## src/rtl/spi_pkg.sv

```systemverilog
// Shared definitions for the SPI masters: FSM state encoding, CPOL/CPHA constants
// and an elaboration-time parameter legality check.
package spi_pkg;

  typedef enum logic [2:0] {
    ST_IDLE,
    ST_SS_SETUP,
    ST_XFER_LEAD,
    ST_XFER_TRAIL,
    ST_SS_HOLD,
    ST_DONE
  } spi_state_e;

  localparam int CPOL_IDLE_LOW     = 0;
  localparam int CPOL_IDLE_HIGH    = 1;
  localparam int CPHA_SAMPLE_LEAD  = 0;
  localparam int CPHA_SAMPLE_TRAIL = 1;

  localparam int SPI_WID_MIN = 2;
  localparam int SPI_WID_MAX = 32;

  function automatic bit spi_params_legal(int wid, int wid_len, int timer_len,
                                          int half_wait, int ss_wait,
                                          int polarity, int phase);
    bit ok;
    ok = 1'b1;
    if (wid < SPI_WID_MIN || wid > SPI_WID_MAX) ok = 1'b0;
    if (wid_len < 1 || wid_len > 30 || (1 << wid_len) <= wid) ok = 1'b0;
    if (timer_len < 1 || timer_len > 30) ok = 1'b0;
    else begin
      if (half_wait < 0 || half_wait >= (1 << timer_len)) ok = 1'b0;
      if (ss_wait < 1 || ss_wait >= (1 << timer_len)) ok = 1'b0;
    end
    if (polarity != CPOL_IDLE_LOW && polarity != CPOL_IDLE_HIGH) ok = 1'b0;
    if (phase != CPHA_SAMPLE_LEAD && phase != CPHA_SAMPLE_TRAIL) ok = 1'b0;
    return ok;
  endfunction

endpackage

```

## src/rtl/spi_half_period_timer.sv

```systemverilog
// Loadable down-counter; a load of N produces a one-cycle tick N+1 cycles later.
module spi_half_period_timer #(
  parameter int TIMER_LEN = 3
) (
  input  logic                 clk_i,
  input  logic                 rst_i,
  input  logic                 load_i,
  input  logic [TIMER_LEN-1:0] load_val_i,
  output logic                 tick_o
);

  logic [TIMER_LEN-1:0] cnt_q;
  logic                 active_q;

  assign tick_o = active_q && (cnt_q == '0);

  always_ff @(posedge clk_i or posedge rst_i) begin
    if (rst_i) begin
      cnt_q    <= '0;
      active_q <= 1'b0;
    end else if (load_i) begin
      cnt_q    <= load_val_i;
      active_q <= 1'b1;
    end else if (active_q) begin
      if (cnt_q == '0) active_q <= 1'b0;
      else             cnt_q    <= cnt_q - TIMER_LEN'(1);
    end
  end

endmodule

```

## src/rtl/spi_master_port.sv

```systemverilog
// Fixed-mode SPI master driving one crossbar port with an arm/finished handshake.
// Build option SPI_MASTER_ABORT_EN: dropping arm mid-transfer aborts to IDLE.
module spi_master_port
  import spi_pkg::*;
#(
  parameter int WID             = 24,
  parameter int WID_LEN         = 5,
  parameter int CYCLE_HALF_WAIT = 1,
  parameter int TIMER_LEN       = 3,
  parameter int POLARITY        = 0,
  parameter int PHASE           = 0,
  parameter int SS_WAIT         = 1
) (
  input  logic           clk,
  input  logic           rst,
  input  logic           arm,
  output logic           ready_to_arm,
  output logic           finished,
  input  logic [WID-1:0] to_slave,
  output logic [WID-1:0] from_slave,
  output logic           mosi,
  input  logic           miso,
  output logic           sck_wire,
  output logic           ss_L
);

  // state       | meaning
  // IDLE        | ready_to_arm high, waiting for arm
  // SS_SETUP    | ss_L low, sck idle, SS_WAIT+1 cycles before first edge
  // XFER_LEAD   | sck at !POLARITY for one half-period
  // XFER_TRAIL  | sck at POLARITY for one half-period
  // SS_HOLD     | sck idle, SS_WAIT+1 cycles before ss_L release
  // DONE        | finished high until arm drops
  localparam logic SCK_IDLE    = (POLARITY != CPOL_IDLE_LOW);
  localparam bit   SAMPLE_LEAD = (PHASE == CPHA_SAMPLE_LEAD);

  if (!spi_params_legal(WID, WID_LEN, TIMER_LEN, CYCLE_HALF_WAIT, SS_WAIT,
                        POLARITY, PHASE)) begin : g_param_check
    $error("spi_master_port: illegal parameter combination");
  end

  spi_state_e           state_q;
  logic [WID-1:0]       tx_q, rx_q;
  logic [WID_LEN-1:0]   bit_cnt_q;
  logic                 sck_q, mosi_q, ss_l_q, finished_q, ready_q;

  logic                 tmr_load, tmr_tick;
  logic [TIMER_LEN-1:0] tmr_val;
  logic                 accept, abort, last_bit;
  logic                 lead_enter, trail_enter, hold_enter, sample_now, shift_now;
  logic [WID-1:0]       tx_shift_d, rx_shift_d;

  always_comb begin
    accept = (state_q == ST_IDLE) && arm;
`ifdef SPI_MASTER_ABORT_EN
    abort = !arm && (state_q inside {ST_SS_SETUP, ST_XFER_LEAD, ST_XFER_TRAIL});
`else
    abort = 1'b0;
`endif
    last_bit    = (bit_cnt_q == WID_LEN'(WID));
    lead_enter  = tmr_tick && !abort &&
                  ((state_q == ST_SS_SETUP) || (state_q == ST_XFER_TRAIL && !last_bit));
    trail_enter = tmr_tick && !abort && (state_q == ST_XFER_LEAD);
    hold_enter  = tmr_tick && !abort && (state_q == ST_XFER_TRAIL) && last_bit;
    sample_now  = SAMPLE_LEAD ? lead_enter  : trail_enter;
    shift_now   = SAMPLE_LEAD ? trail_enter : lead_enter;
    tmr_load    = accept || lead_enter || trail_enter || hold_enter;
    tmr_val     = (accept || hold_enter) ? TIMER_LEN'(SS_WAIT) : TIMER_LEN'(CYCLE_HALF_WAIT);
    tx_shift_d  = {tx_q[WID-2:0], 1'b0};
    rx_shift_d  = {rx_q[WID-2:0], miso};
  end

  spi_half_period_timer #(.TIMER_LEN(TIMER_LEN)) u_timer (
    .clk_i      (clk),
    .rst_i      (rst),
    .load_i     (tmr_load),
    .load_val_i (tmr_val),
    .tick_o     (tmr_tick)
  );

  always_ff @(posedge clk or posedge rst) begin
    if (rst) begin
      state_q    <= ST_IDLE;
      tx_q       <= '0;
      rx_q       <= '0;
      bit_cnt_q  <= '0;
      sck_q      <= SCK_IDLE;
      mosi_q     <= 1'b0;
      ss_l_q     <= 1'b1;
      finished_q <= 1'b0;
      ready_q    <= 1'b1;
    end else begin
      if (sample_now) begin
        rx_q      <= rx_shift_d;
        bit_cnt_q <= bit_cnt_q + WID_LEN'(1);
      end
      // CPHA=0 already has the current bit on mosi, so it advances to the next one
      if (shift_now) begin
        mosi_q <= SAMPLE_LEAD ? tx_shift_d[WID-1] : tx_q[WID-1];
        tx_q   <= tx_shift_d;
      end
      if (lead_enter) begin
        state_q <= ST_XFER_LEAD;
        sck_q   <= ~SCK_IDLE;
      end
      if (trail_enter) begin
        state_q <= ST_XFER_TRAIL;
        sck_q   <= SCK_IDLE;
      end
      if (hold_enter) state_q <= ST_SS_HOLD;

      case (state_q)
        ST_IDLE: if (arm) begin
          state_q   <= ST_SS_SETUP;
          tx_q      <= to_slave;
          rx_q      <= '0;
          bit_cnt_q <= '0;
          ss_l_q    <= 1'b0;
          ready_q   <= 1'b0;
          mosi_q    <= SAMPLE_LEAD ? to_slave[WID-1] : 1'b0;
        end
        ST_SS_HOLD: if (tmr_tick) begin
          state_q    <= ST_DONE;
          ss_l_q     <= 1'b1;
          mosi_q     <= 1'b0;
          finished_q <= 1'b1;
        end
        ST_DONE: if (!arm) begin
          state_q    <= ST_IDLE;
          finished_q <= 1'b0;
          ready_q    <= 1'b1;
        end
        default: ;
      endcase

      if (abort) begin
        state_q   <= ST_IDLE;
        sck_q     <= SCK_IDLE;
        ss_l_q    <= 1'b1;
        mosi_q    <= 1'b0;
        ready_q   <= 1'b1;
        rx_q      <= '0;
        bit_cnt_q <= '0;
      end
    end
  end

  assign ready_to_arm = ready_q;
  assign finished     = finished_q;
  assign from_slave   = rx_q;
  assign mosi         = mosi_q;
  assign sck_wire     = sck_q;
  assign ss_L         = ss_l_q;

endmodule
```

## config.mk

```make
export PLATFORM = asap7
export DESIGN_NAME = spi_master_port
export DESIGN_NICKNAME = d
export VERILOG_FILES = /design/src/rtl/spi_pkg.sv /design/src/rtl/spi_half_period_timer.sv /design/src/rtl/spi_master_port.sv
export SDC_FILE = /design/constraint.sdc
export NUM_CORES = 1
export LEC_CHECK = 0
export BUFFER_PORTS_ARGS = -buffer_cell BUFx4_ASAP7_75t_R
export CAP_MARGIN = 30
export CORE_AREA = 2 2 11.6 11.8
export CORNER = TC
export CTS_BUF_LIST = BUFx4_ASAP7_75t_R BUFx8_ASAP7_75t_R
export DETAILED_ROUTE_END_ITERATION = 10
export DIE_AREA = 0 0 13.6 13.8
export GPL_ROUTABILITY_DRIVEN = 1
export PLACE_DENSITY = 0.83
export REMOVE_ABC_BUFFERS = 1
export SLEW_MARGIN = 25
export SYNTH_ARGS = -nofsm -noshare
export SYNTH_HDL_FRONTEND = slang
export SYNTH_SLANG_ARGS = --single-unit
```

## constraint.sdc

```tcl
# times in ps, capacitances in fF
create_clock -name clk -period 310 [get_ports clk]
set_input_delay 77.5 -clock clk [delete_from_list [all_inputs] [get_ports clk]]
set_output_delay 77.5 -clock clk [all_outputs]
set_load 1 [all_outputs]
```

* Word-level counts from Yosys, hierarchy flattened *
Index checks and enable logic that the tools add are counted.

cells by class
  $add $sub $neg = 2
  equal/unequal tests = 10
  mux-type cells = 35
  reduce and logical (&&, ||, !) cells = 23

operators by type and width
  kind                   number
  $mux W24               6
  $mux W3                9
  $mux W5                3
  $mux W1                12
  $reduce_bool A2 Y1     5
  $pmux W3 S3            1
  $reduce_and A3 Y1      3
  $ne A2 B2 Y1 const B   4
  $pmux W1 S2            4
  $logic_and A1 B1 Y1    7
  $eq A3 B2 Y1 const B   2
  $eq A3 B3 Y1 const B   2
  $logic_not A3 Y1       2
  $add A5 B1 Y5 const B  1
  $eq A5 B5 Y1 const B   1
  $logic_or A1 B1 Y1     4
  $eq A3 B1 Y1 const B   1
  $sub A3 B1 Y3 const B  1
  $reduce_and A2 Y1      1
  $logic_not A1 Y1       1

word-level totals
  bits in registers = 65
  input bits = 28
  output and inout port bits = 29
  word-level logic and storage cells = 81

* Logic depth before layout (Yosys ltp) *
Gate-level depths: netlist (run 1).

  depth after elaboration = 10
  mapped depth = 7
  depth with buffers taken out = 4

* By module *
From an unflattened synthesis (run 1), not the netlist that was laid out.

unflattened totals
  cell total of the unflattened synthesis = 316
  area, all modules = 48.610 um^2

modules (own cells, without submodules)
  module                 instances  cells each  area each (um^2)  seq. area each (um^2)
  spi_master_port        1          293         45.417            22.745
  spi_half_period_timer  1          23          3.193             1.516

* Worst setup path after synthesis (run 1) *
Ideal clock, no wire load.

  kind = register to register
  start = register state_q[1]
  end = register tx_q[10]
  library setup time = 20.5 ps
  arrival time = 240.3 ps
  data required time = 289.5 ps
  slack = 49.3 ps
  stages on the path, launching flop included = 7
  buffers on the path = 2
  clock period less this slack = 260.7 ps
  cell sequence = DFFASRHQNx1 > INVx1 > AND4x1 > BUFx3 > BUFx3 > AND2x2 > AO221x2

between the ends
  word-level cells in the longest chain between the ends = 5
  elaborated cells between the ends (all ways) = 6
  classes of those cells = eq/ne: 1; mux: 3; reduce/logical: 2

RTL lines
  element                   line                    RTL
  start: declaration        spi_master_port.sv:42   spi_state_e state_q;
  start signal: assignment  spi_master_port.sv:83   state_q <= ST_IDLE;
  start signal: assignment  spi_master_port.sv:103  state_q <= ST_XFER_LEAD;
  start signal: assignment  spi_master_port.sv:107  state_q <= ST_XFER_TRAIL;
  $eq A3 B2 Y1              spi_master_port.sv:63   trail_enter = tmr_tick && !abort && (state_q == ST_XFER_LEAD);
  $logic_and A1 B1 Y1       spi_master_port.sv:63
  $mux W24                  spi_master_port.sv:98   if (shift_now) begin
  $mux W24                  spi_master_port.sv:113  ST_IDLE: if (arm) begin
  $mux W24 *                spi_master_port.sv:112  case (state_q)
  end signal: assignment    spi_master_port.sv:100  tx_q <= tx_shift_d;
  end signal: assignment    spi_master_port.sv:115  tx_q <= to_slave;
  end: declaration          spi_master_port.sv:43   logic [WID-1:0] tx_q, rx_q;

Mark *: on every way between the ends. The rest lies on a longest branch, timed or not.
A chain may end at the register's enable or synchronous reset.

* Worst setup path after layout (run 1) *
  start = register state_q[0]
  end = register bit_cnt_q[0]

between the ends
  word-level cells in the longest chain between the ends = 7
  elaborated cells between the ends (all ways) = 9
  classes of those cells = eq/ne: 2; mux: 3; reduce/logical: 4

RTL lines
  element                 line                    RTL
  $eq A3 B2 Y1            spi_master_port.sv:62   ((state_q == ST_SS_SETUP) || (state_q == ST_XFER_TRAIL && !last_bit));
  $logic_and A1 B1 Y1     spi_master_port.sv:62
  $logic_or A1 B1 Y1      spi_master_port.sv:62
  $logic_and A1 B1 Y1     spi_master_port.sv:61   lead_enter = tmr_tick && !abort &&
  $mux W5                 spi_master_port.sv:93   if (sample_now) begin
  $mux W5                 spi_master_port.sv:113
  $mux W5 *               spi_master_port.sv:112
  end signal: assignment  spi_master_port.sv:95   bit_cnt_q <= bit_cnt_q + WID_LEN'(1);
  end: declaration        spi_master_port.sv:44   logic [WID_LEN-1:0] bit_cnt_q;

Marked as above.

==> flow_metrics.tcl, run 1 <==
set metrics [dict create \
    design_area_um2 58.3 \
    clock_latency_ps 61 \
    crit_path_top_delay_cell "DFFASRHQNx1" \
    viasPerCell 6.74 \
    first_pass_iters 4 \
    slew_viol_final 0 \
    route.vias.total 3404 \
    rr_endpoint "bit_cnt_q[0]" \
    dp_hpwl_um 702 \
    grt_overflow 0 \
    power_mw 1.12 \
    slew_headroom_pct 71.5 \
    power.leakage_nw 40.7 \
    cts_buffers 9 \
    hp-class "in -> async" \
    max-clock-path-buffers 2 \
    rrSetupSlack_ps 20 \
    startpoint_type "flop" \
    synth_top_area_share_pct 51.3 \
    setup_viol 0 \
    start_util_pct 52.7 \
    drive_gt1_share_pct 35.6 \
    ys_async_sr_fraction_pct 100 \
    power_frac_seq_pct 39.2 \
    placed_cells 490 \
    cts_resized 0 \
    cts_setup_buffers 0 \
    cpLargestDelayFamily "simple AND/OR/NAND/NOR gates" \
    clock-sinks 64 \
    pwr_density_cell_mw_per_mm2 19200 \
    finClkSkew_ps 3.66 \
    end_kind "flop" \
    crit_path_max_incr_delay_ps 66 \
    rr_worst_depth 5 \
    fp-row-count 35 \
    synthDistinctLibCells 38 \
    fmax_mhz 3440 \
    m2Wirelength_um 348 \
    grt_first_pass_wirelength_um 1540 \
    switching_share_pct 31.8 \
    core_area_um2 89.8 \
    avgSynthCellArea_um2 0.153 \
    cts-root-buf "BUFx4" \
    ys.flop_type "DFFASRHQNx1" \
    ys_ff_latch 64 \
    postPlaceCellArea_um2 56.5 \
    routed-wl-m4_um 141 \
    r2r_start "state_q[0]" \
    syn-instance-count 309 \
    fillCellCount 476 \
    ant_nets 0 \
    antenna_cells 0 \
    status "completed" \
    syn-cell-area_um2 47.3 \
    worstPathArrival_ps 345 \
    synth.top_cells.by_area "DFFASRHQNx1 (51%), OA211x2 (6.4%), AO21x1 (5.9%), INVx1 (5.5%), AND2x2 (3.5%)" \
    yosys.area.top_type "DFFASRHQNx1" \
    cts_hold_repair.buffers 0 \
    synth.most_common_cell "DFFASRHQNx1" \
    final_cells 505 \
    syn_to_final_growth_pct 23.2 \
    max-vdd-ir-drop_v 0.00471 \
    fp.dieH_um 13.8 \
    synth_top_cells_by_count "DFFASRHQNx1 (64), INVx1 (59), AO21x1 (32)" \
    worstPathRequired_ps 365 \
    path_clk_slew_ps 20 \
    p_clk_share_pct 16.2 \
    route.detailed.drc 0 \
    first_global_vias 3087 \
    crit_start "state_q[0]" \
    wl_m3_um 431 \
    cts_tree "done" \
    wire_per_inst_um 1.89 \
    die_x_um 13.6 \
    die_area_um2 188 \
    fin_crit_ps 290 \
    track_usage_pct 6.26 \
    power_switching_uw 355 \
    worst_pin_slew_ps 91.3 \
    finalHoldViolCount 0 \
    ys_warn_count 1 \
    cpMostUsedCell "BUFx3" \
    final_nets 459 \
    rsz0062_at_grt "false" \
    critPathMaxFanout 31 \
    grt_max_degree 32 \
    period_share_pct 93.7 \
    worstSetupPathType "reg -> reg" \
    h-tree-depth 3 \
    crit_path_cell_trace "BUFx3, AND3x1, NAND2x2, BUFx3, OA211x2" \
    drtIter0Drc 114 \
    gp_congestion 0.554 \
    p_int_uw 762 \
    yosysSeqAreaShare_pct 51.3 \
    port_buffers 56 \
    io-pin-count 57 \
    power_frac_comb_pct 44.7 \
    crit_buf_inv 2 \
    maxCapViolCount 0 \
    wl_um 956 \
]
worst register-to-register path, stage delays in order (launching register included):
cell and delay (ps):
DFFASRHQNx1 66, BUFx3 33, AND3x1 52, NAND2x2 28, BUFx3 43, OA211x2 62
cell usage in the layout (no fill, tap or decap), types with 2 or more instances in the layout:
master       instances
OAI21x1              4
AO221x2              8
AOI21x1              8
AO32x1               3
NOR2x1               8
INVx1               58
NAND2x1              6
NAND2x2              2
AO221x1             10
DFFASRHQNx1         64
AND2x2              19
OA211x2             26
TIEHIx1             64
BUFx4               65
BUFx8                4
AND4x1               3
AND5x1               3
OR4x1                2
OA21x2               5
BUFx3               12
INVx2                4
OR5x1                3
AO21x1              32
AND3x1               5
OR3x1                4
per-layer routing:
metal,global-route usage (%),share of wire [%],vias to the layer above
M2,14.5,36,1861
M7,0,0,-
M4,3.18,15,33
M1,-,-,1243
M3,11.1,45,267
M6,0,0,0
M5,2.28,3.6,0
registers in the layout, indices dropped and copies added, names as in the netlist, 3 cells and up:
register,cells
tx_q,23
state_q,3
from_slave,24
u_timer.cnt_q,3
bit_cnt_q,5
power groups by stage:
| stage | sequential (mW) | combinational [mW] | clock (mW) |
|---|---|---|---|
| after detailed placement | 0.444 | 0.500 | 0 |
| after global routing | 0.443 | 0.528 | 0.192 |
| after global placement | 0.442 | 0.492 | 0 |
| after floorplan | 0.448 | 0.337 | 0 |
| final | 0.437 | 0.499 | 0.181 |
| after CTS | 0.438 | 0.503 | 0.182 |
how the worst max path moves through the flow:
stage	slack, ps	to	depth (start not counted)
floorplan	-16	from_slave[0]	4
global placement	29	tx_q[7]	6
detailed placement	26	tx_q[7]	6
CTS	26	from_slave[2]	4
global route	13	from_slave[6]	4
finish	20	bit_cnt_q[0]	5
metrics by stage:
step	hold WS, ps	setup WS (ps)	setup TNS [ps]	util [%]
finish	26.3	19.6	0	64.9
global route	25.6	12.6	0	64.9
CTS	26.6	26.4	0	64.9
detailed placement	60.0	26.1	0	62.9
global placement	58.2	29.3	0	62.9
floorplan	55.1	-16.4	-423	-
kinds of logic (layout without fill, tap and decap cells):
logic type,after synthesis,after routing,share of synthesized area [%]
compound gates,100,100,24.5
buf+inv,82,145,11.0
flops,64,64,51.3
simple gates,60,60,12.5
fa+ha+maj,1,1,0.277
other cells,1,64,0.0925
xor+xnor,1,1,0.339
area by class of cell:
class | count | area, µm² | share of cell area (%)
Sequential cell | 64 | 24.3 | 41.6
Multi-Input combinational cell | 162 | 17.8 | 30.5
Timing Repair Buffer | 69 | 6.91 | 11.9
Tie cell | 64 | 2.80 | 4.80
Inverter | 61 | 2.71 | 4.65
Tap cell | 70 | 2.04 | 3.50
Clock buffer | 13 | 1.62 | 2.78
Clock inverter | 2 | 0.146 | 0.250
Note: power is estimated with default switching activity, not from simulation.
==> run 2: changes to the inputs <==
--- a/config.mk
+++ b/config.mk
@@ -7,15 +7,18 @@
 export LEC_CHECK = 0
 export BUFFER_PORTS_ARGS = -buffer_cell BUFx4_ASAP7_75t_R
 export CAP_MARGIN = 30
-export CORE_AREA = 2 2 11.6 11.8
+export CORE_AREA = 2 2 11.7 11.9
 export CORNER = TC
 export CTS_BUF_LIST = BUFx4_ASAP7_75t_R BUFx8_ASAP7_75t_R
 export DETAILED_ROUTE_END_ITERATION = 10
-export DIE_AREA = 0 0 13.6 13.8
+export DIE_AREA = 0 0 13.7 13.9
 export GPL_ROUTABILITY_DRIVEN = 1
-export PLACE_DENSITY = 0.83
+export PLACE_DENSITY = 0.84
+export RECOVER_POWER = 25
 export REMOVE_ABC_BUFFERS = 1
 export SLEW_MARGIN = 25
 export SYNTH_ARGS = -nofsm -noshare
 export SYNTH_HDL_FRONTEND = slang
+export SYNTH_HIERARCHICAL = 1
+export SYNTH_MINIMUM_KEEP_SIZE = 0
 export SYNTH_SLANG_ARGS = --single-unit
==> flow_metrics.tcl, run 2 <==
set metrics [dict create \
    power.leakage_nw 40.4 \
    route.detailed.drc 0 \
    worstSetupPathType "reg -> reg" \
    finalHoldViolCount 0 \
    cts_tree "done" \
    finClkSkew_ps 3.93 \
    maxCapViolCount 0 \
    fin_crit_ps 301 \
    synth.most_common_cell "DFFASRHQNx1" \
    ys.flop_type "DFFASRHQNx1" \
    crit_path_max_incr_delay_ps 64 \
    ys_warn_count 33 \
    worstPathArrival_ps 347 \
    post-route-util_pct 64.1 \
    setup_viol 0 \
    grt_overflow 0 \
    cts_buffers 9 \
    cts-root-buf "BUFx4" \
    crit_path_cell_trace "AND3x1, AND2x4, NAND2x1, OR3x1, INVx2, OR3x2, INVx4, AND4x2, AO221x2" \
    design_area_um2 59.9 \
    synthDistinctLibCells 31 \
    antenna_cells 0 \
    clock-sinks 64 \
    fmax_mhz 3320 \
    synth.top_cells.by_area "DFFASRHQNx1 (50%), AO21x1 (9.7%), AOI211x1 (8.3%), OA211x2 (6.5%), AND4x1 (4.8%)" \
    route.vias.total 3502 \
    largest_reg_flops 24 \
    grt_max_degree 55 \
    crit_path_top_delay_cell "DFFASRHQNx1" \
    yosysSeqAreaShare_pct 49.9 \
    ys_async_sr_fraction_pct 100 \
    start_util_pct 52.0 \
    setup-tns-final_ps 0 \
    clock_latency_ps 61 \
    max-vdd-ir-drop_v 0.00554 \
    first_global_vias 3172 \
    syn_to_final_growth_pct 23.2 \
    syn-cell-area_um2 48.6 \
    period_share_pct 97.0 \
    dp_hpwl_um 670 \
    ant_nets 0 \
    drtIter0Drc 132 \
    gp_congestion 0.560 \
    fp.dieH_um 13.9 \
    port_buffers 56 \
    io-pin-count 57 \
    die_area_um2 190 \
    startpoint_type "flop" \
    die_x_um 13.7 \
    hp-class "in -> async" \
    path_clk_slew_ps 21 \
    postPlaceCellArea_um2 58.1 \
    wl_um 949 \
    first_pass_iters 3 \
    layout_commonest_cell "BUFx4" \
    max-clock-path-buffers 2 \
    cpLargestDelayFamily "simple AND/OR/NAND/NOR gates" \
    final_nets 466 \
    slew_viol_final 0 \
    avgSynthCellArea_um2 0.154 \
    synth_top_area_share_pct 49.9 \
    h-tree-depth 3 \
    yosys.area.top_type "DFFASRHQNx1" \
    wire_per_inst_um 1.84 \
    status "completed" \
    fp-row-count 36 \
    drive_gt1_share_pct 31.4 \
    core_area_um2 93.4 \
    pwr_density_cell_mw_per_mm2 21000 \
    synth_top_cells_by_count "DFFASRHQNx1 (64), AO21x1 (54), INVx1 (44)" \
    crit_buf_inv 2 \
    grt_first_pass_wirelength_um 1560 \
    viasPerCell 6.80 \
    critPathMaxFanout 6 \
    layout_common_cells "BUFx4 (66), TIEHIx1 (65), DFFASRHQNx1 (64)" \
    slew_headroom_pct 23.6 \
    syn-instance-count 316 \
    whs_ps 24.8 \
    worstPathRequired_ps 356 \
    worst_pin_slew_ps 244 \
    ys_ff_latch 64 \
    end_kind "flop" \
    track_usage_pct 6.07 \
]
[run 2: changes by cell type in the layout (fill, tap and decap cells not counted), sizes merged, moves of 4 or more]
| cell | previous run | this run |
|---|---|---|
| AND2 | 20 | 9 |
| AND4 | 4 | 24 |
| AO21 | 32 | 54 |
| AO221 | 18 | 2 |
| AOI21 | 8 | 1 |
| AOI211 | 0 | 23 |
| INV | 63 | 50 |
| NOR2 | 8 | 0 |
| OR3 | 4 | 8 |
[run 2: layout make-up]
| cell class | instances | area, µm² |
|---|---|---|
| Inverter | 45 | 2.03 |
| Clock buffer | 11 | 1.20 |
| Tie cell | 67 | 2.93 |
| Multi-Input combinational cell | 177 | 19.5 |
| Fill cell | 493 | 33.5 |
| Sequential cell | 64 | 24.3 |
| Timing Repair Buffer | 74 | 7.45 |
| Clock inverter | 5 | 0.379 |
| Tap cell | 72 | 2.10 |
[run 2: worst reg2reg max path: stages (launching register included)]
cell	delay (ps)
DFFASRHQNx1	64
AND3x1	26
AND2x4	24
NAND2x1	17
OR3x1	25
INVx2	11
OR3x2	43
INVx4	14
AND4x2	36
AO221x2	28
[run 2: path summary, 6_finish.rpt]
| kind | end | cells after the start | slack, ps | from |
|---|---|---|---|---|
| max reg2reg | u_timer/cnt_q[1] | 9 | 9 | u_timer/cnt_q[0] |
| min reg2reg | sck_wire | 1 | 59 | sck_wire |
| max in group asynchronous | sck_wire | 3 | 130 | rst |
| min | u_timer/active_q | 2 | 25 | rst |
| max | u_timer/cnt_q[1] | 9 | 9 | u_timer/cnt_q[0] |
| min in group clk | tx_q[10] | 2 | 42 | to_slave[10] |
[run 2: what timing repair did]
| action | CTS | global route |
|---|---|---|
| setup buffers | 0 | 2 |
| resized for setup | 1 | 2 |
| pin swaps | 0 | 3 |
| setup endpoints to repair | 1 | 24 |
| gates cloned | 0 | 0 |
| hold buffers | 0 | 0 |
[run 2: kinds of logic (layout without fill, tap and decap cells)]
family	after synthesis	after routing	synth area share, %
AO/OA/AOI/OAI	117	117	27.8
other	3	67	0.270
buffers and inverters	72	135	9.78
XOR/XNOR	2	2	0.660
flip-flops	64	64	49.9
AND/OR/NAND/NOR	58	58	11.5
[run 2: routing by layer]
layer	wire (µm)	vias to the layer above	track usage, %	part of all wire [%]
M7	0	-	0	0
M6	0	0	0	0
M5	36	2	1.84	3.8
M4	117	33	2.99	12
M3	441	245	11.1	46
M2	353	1922	14.0	37
M1	-	1300	-	-
[run 2: report_power, final]
group	total, mW	internal [mW]	leakage, nW	switching [mW]
registers	0.460	0.401	10.9	0.0591
clock network	0.165	0.0749	1.84	0.0903
logic	0.632	0.351	27.6	0.281
[run 2: per-stage QoR]
stage               total power [mW]  setup slack [ps]  cells
CTS                             1.25             0.569    513
global placement                1.08              6.34    497
floorplan                      0.908              -149    353
finish                          1.26              9.22    515
global route                    1.31           -0.0770    515
detailed placement              1.09             -2.91    497
==> run 3: changes to the inputs <==
--- a/config.mk
+++ b/config.mk
@@ -7,11 +7,11 @@
 export LEC_CHECK = 0
 export BUFFER_PORTS_ARGS = -buffer_cell BUFx4_ASAP7_75t_R
 export CAP_MARGIN = 30
-export CORE_AREA = 2 2 11.7 11.9
+export CORE_AREA = 2 2 11.6 11.8
 export CORNER = TC
 export CTS_BUF_LIST = BUFx4_ASAP7_75t_R BUFx8_ASAP7_75t_R
 export DETAILED_ROUTE_END_ITERATION = 10
-export DIE_AREA = 0 0 13.7 13.9
+export DIE_AREA = 0 0 13.6 13.8
 export GPL_ROUTABILITY_DRIVEN = 1
 export PLACE_DENSITY = 0.84
 export RECOVER_POWER = 25
@@ -19,6 +19,4 @@
 export SLEW_MARGIN = 25
 export SYNTH_ARGS = -nofsm -noshare
 export SYNTH_HDL_FRONTEND = slang
-export SYNTH_HIERARCHICAL = 1
-export SYNTH_MINIMUM_KEEP_SIZE = 0
 export SYNTH_SLANG_ARGS = --single-unit
==> flow_metrics.tcl, run 3 (same netlist as run 1, synthesis figures left out) <==
set metrics [dict create \
    status "completed" \
    worst_pin_slew_ps 210 \
    placed_cells 488 \
    first_pass_iters 4 \
    wire_per_inst_um 1.87 \
    largest_reg_flops 24 \
    max-clock-path-buffers 2 \
    fp.dieH_um 13.8 \
    postPlaceCellArea_um2 56.4 \
    r2r_start "u_timer.cnt_q[1]" \
    setup_viol 0 \
    cts_setup_buffers 0 \
    clock-sinks 64 \
    h-tree-depth 3 \
    grt_overflow 0 \
    period_share_pct 91.1 \
    route.vias.total 3397 \
    worstPathRequired_ps 354 \
    final_nets 457 \
    cp-endpoint "from_slave[2]" \
    rr_worst_depth 5 \
    io-pin-count 57 \
    antenna_cells 0 \
    cts_resized 0 \
    design_area_um2 57.7 \
    route.detailed.drc 0 \
    maxCapViolCount 0 \
    syn_to_final_growth_pct 22.1 \
    slew_headroom_pct 34.5 \
    hp-class "in -> reg" \
    gp_congestion 0.550 \
    max-vdd-ir-drop_v 0.00475 \
    ant_nets 0 \
    track_usage_pct 6.09 \
    finalHoldViolCount 0 \
    path_clk_slew_ps 21 \
    fin_crit_ps 282 \
    post-route-util_pct 64.3 \
    cts_buffers 9 \
    dp_hpwl_um 694 \
    viasPerCell 6.74 \
    m2Wirelength_um 355 \
    layout_commonest_cell "BUFx4" \
    setup-tns-final_ps 0 \
    rr_endpoint "from_slave[2]" \
    cts-root-buf "BUFx4" \
    end_kind "flop" \
    top_layer "M5" \
    whs_path_depth 3 \
    grt_max_degree 42 \
    rsz0062_at_grt "false" \
    final_cells 504 \
    wl_um 942 \
    startpoint_type "flop" \
    slew_viol_final 0 \
    pwr_density_cell_mw_per_mm2 18900 \
    start_util_pct 52.7 \
    wl_m3_um 427 \
    routed-wl-m4_um 127 \
    grt_first_pass_wirelength_um 1500 \
    crit_start "u_timer.cnt_q[1]" \
    fmax_mhz 3540 \
    power.leakage_nw 39.7 \
    rrSetupSlack_ps 28 \
    clock_latency_ps 61 \
    core_area_um2 89.8 \
    port_buffers 56 \
    layout_common_cells "BUFx4 (65), DFFASRHQNx1 (64), TIEHIx1 (64)" \
    critPathMaxFanout 12 \
    fp-row-count 35 \
    worstSetupPathType "reg -> reg" \
    worstPathArrival_ps 326 \
    finClkSkew_ps 3.66 \
    cts_tree "done" \
    cts_hold_repair.buffers 0 \
    die_x_um 13.6 \
    drive_gt1_share_pct 35.3 \
    drtIter0Drc 140 \
    first_global_vias 3067 \
    die_area_um2 188 \
]
## run 3: cell count changes in the layout (fill, tap and decap cells not counted), sizes merged, moves of 4 or more
cell	change
AO21	-22
AND2	+11
OR3	-4
INV	+17
AO221	+16
AOI21	+7
NOR2	+8
BUF	-8
AND4	-20
AOI211	-23
## run 3: critical path, stage by stage (launching register included)
cell and delay [ps]:
DFFASRHQNx1 88, AND3x4 46, AND4x2 46, BUFx3 33, AO21x1 22, OA211x2 27
## run 3: per-stage QoR
stage | hold slack, ps | setup slack, ps | total power [mW]
detailed placement | 58.3 | 27.2 | 0.941
global placement | 58.3 | 28.5 | 0.929
global route | 40.5 | 22.4 | 1.13
finish | 42.2 | 27.6 | 1.09
floorplan | 55.1 | -16.4 | 0.784
CTS | 41.9 | 29.4 | 1.10
## run 3: layout make-up
class / instances / area (µm²)
clock buffers: 10 / 1.09
clock inverters: 6 / 0.408
fillers: 482 / 32.1
inverters: 61 / 2.70
multi-input cells: 162 / 17.8
flip-flops and latches: 64 / 24.3
well taps: 70 / 2.04
tie cells: 64 / 2.80
repair buffers: 67 / 6.66
## run 3: metal layers
layer / GRT usage [%] / up-vias
M6: 0 / 0
M5: 1.98 / 0
M7: 0 / -
M1: - / 1240
M3: 11.0 / 253
M2: 14.0 / 1870
M4: 3.22 / 34
## run 3: how the worst min path moves through the flow
stage           startpoint       to
6_report       to_slave[7]  tx_q[7]
5_1_grt        to_slave[1]  tx_q[1]
4_1_cts        to_slave[7]  tx_q[7]
3_5_place_dp       tx_q[6]  tx_q[6]
3_3_place_gp       tx_q[6]  tx_q[6]
2_1_floorplan      tx_q[6]  tx_q[6]
## run 3: power breakdown
part / switching (mW) / internal [mW] / leakage, nW
Combinational: 0.215 / 0.275 / 27.0
Clock: 0.0892 / 0.0692 / 1.72
Sequential: 0.0565 / 0.387 / 11.0
Total: 0.360 / 0.731 / 39.7
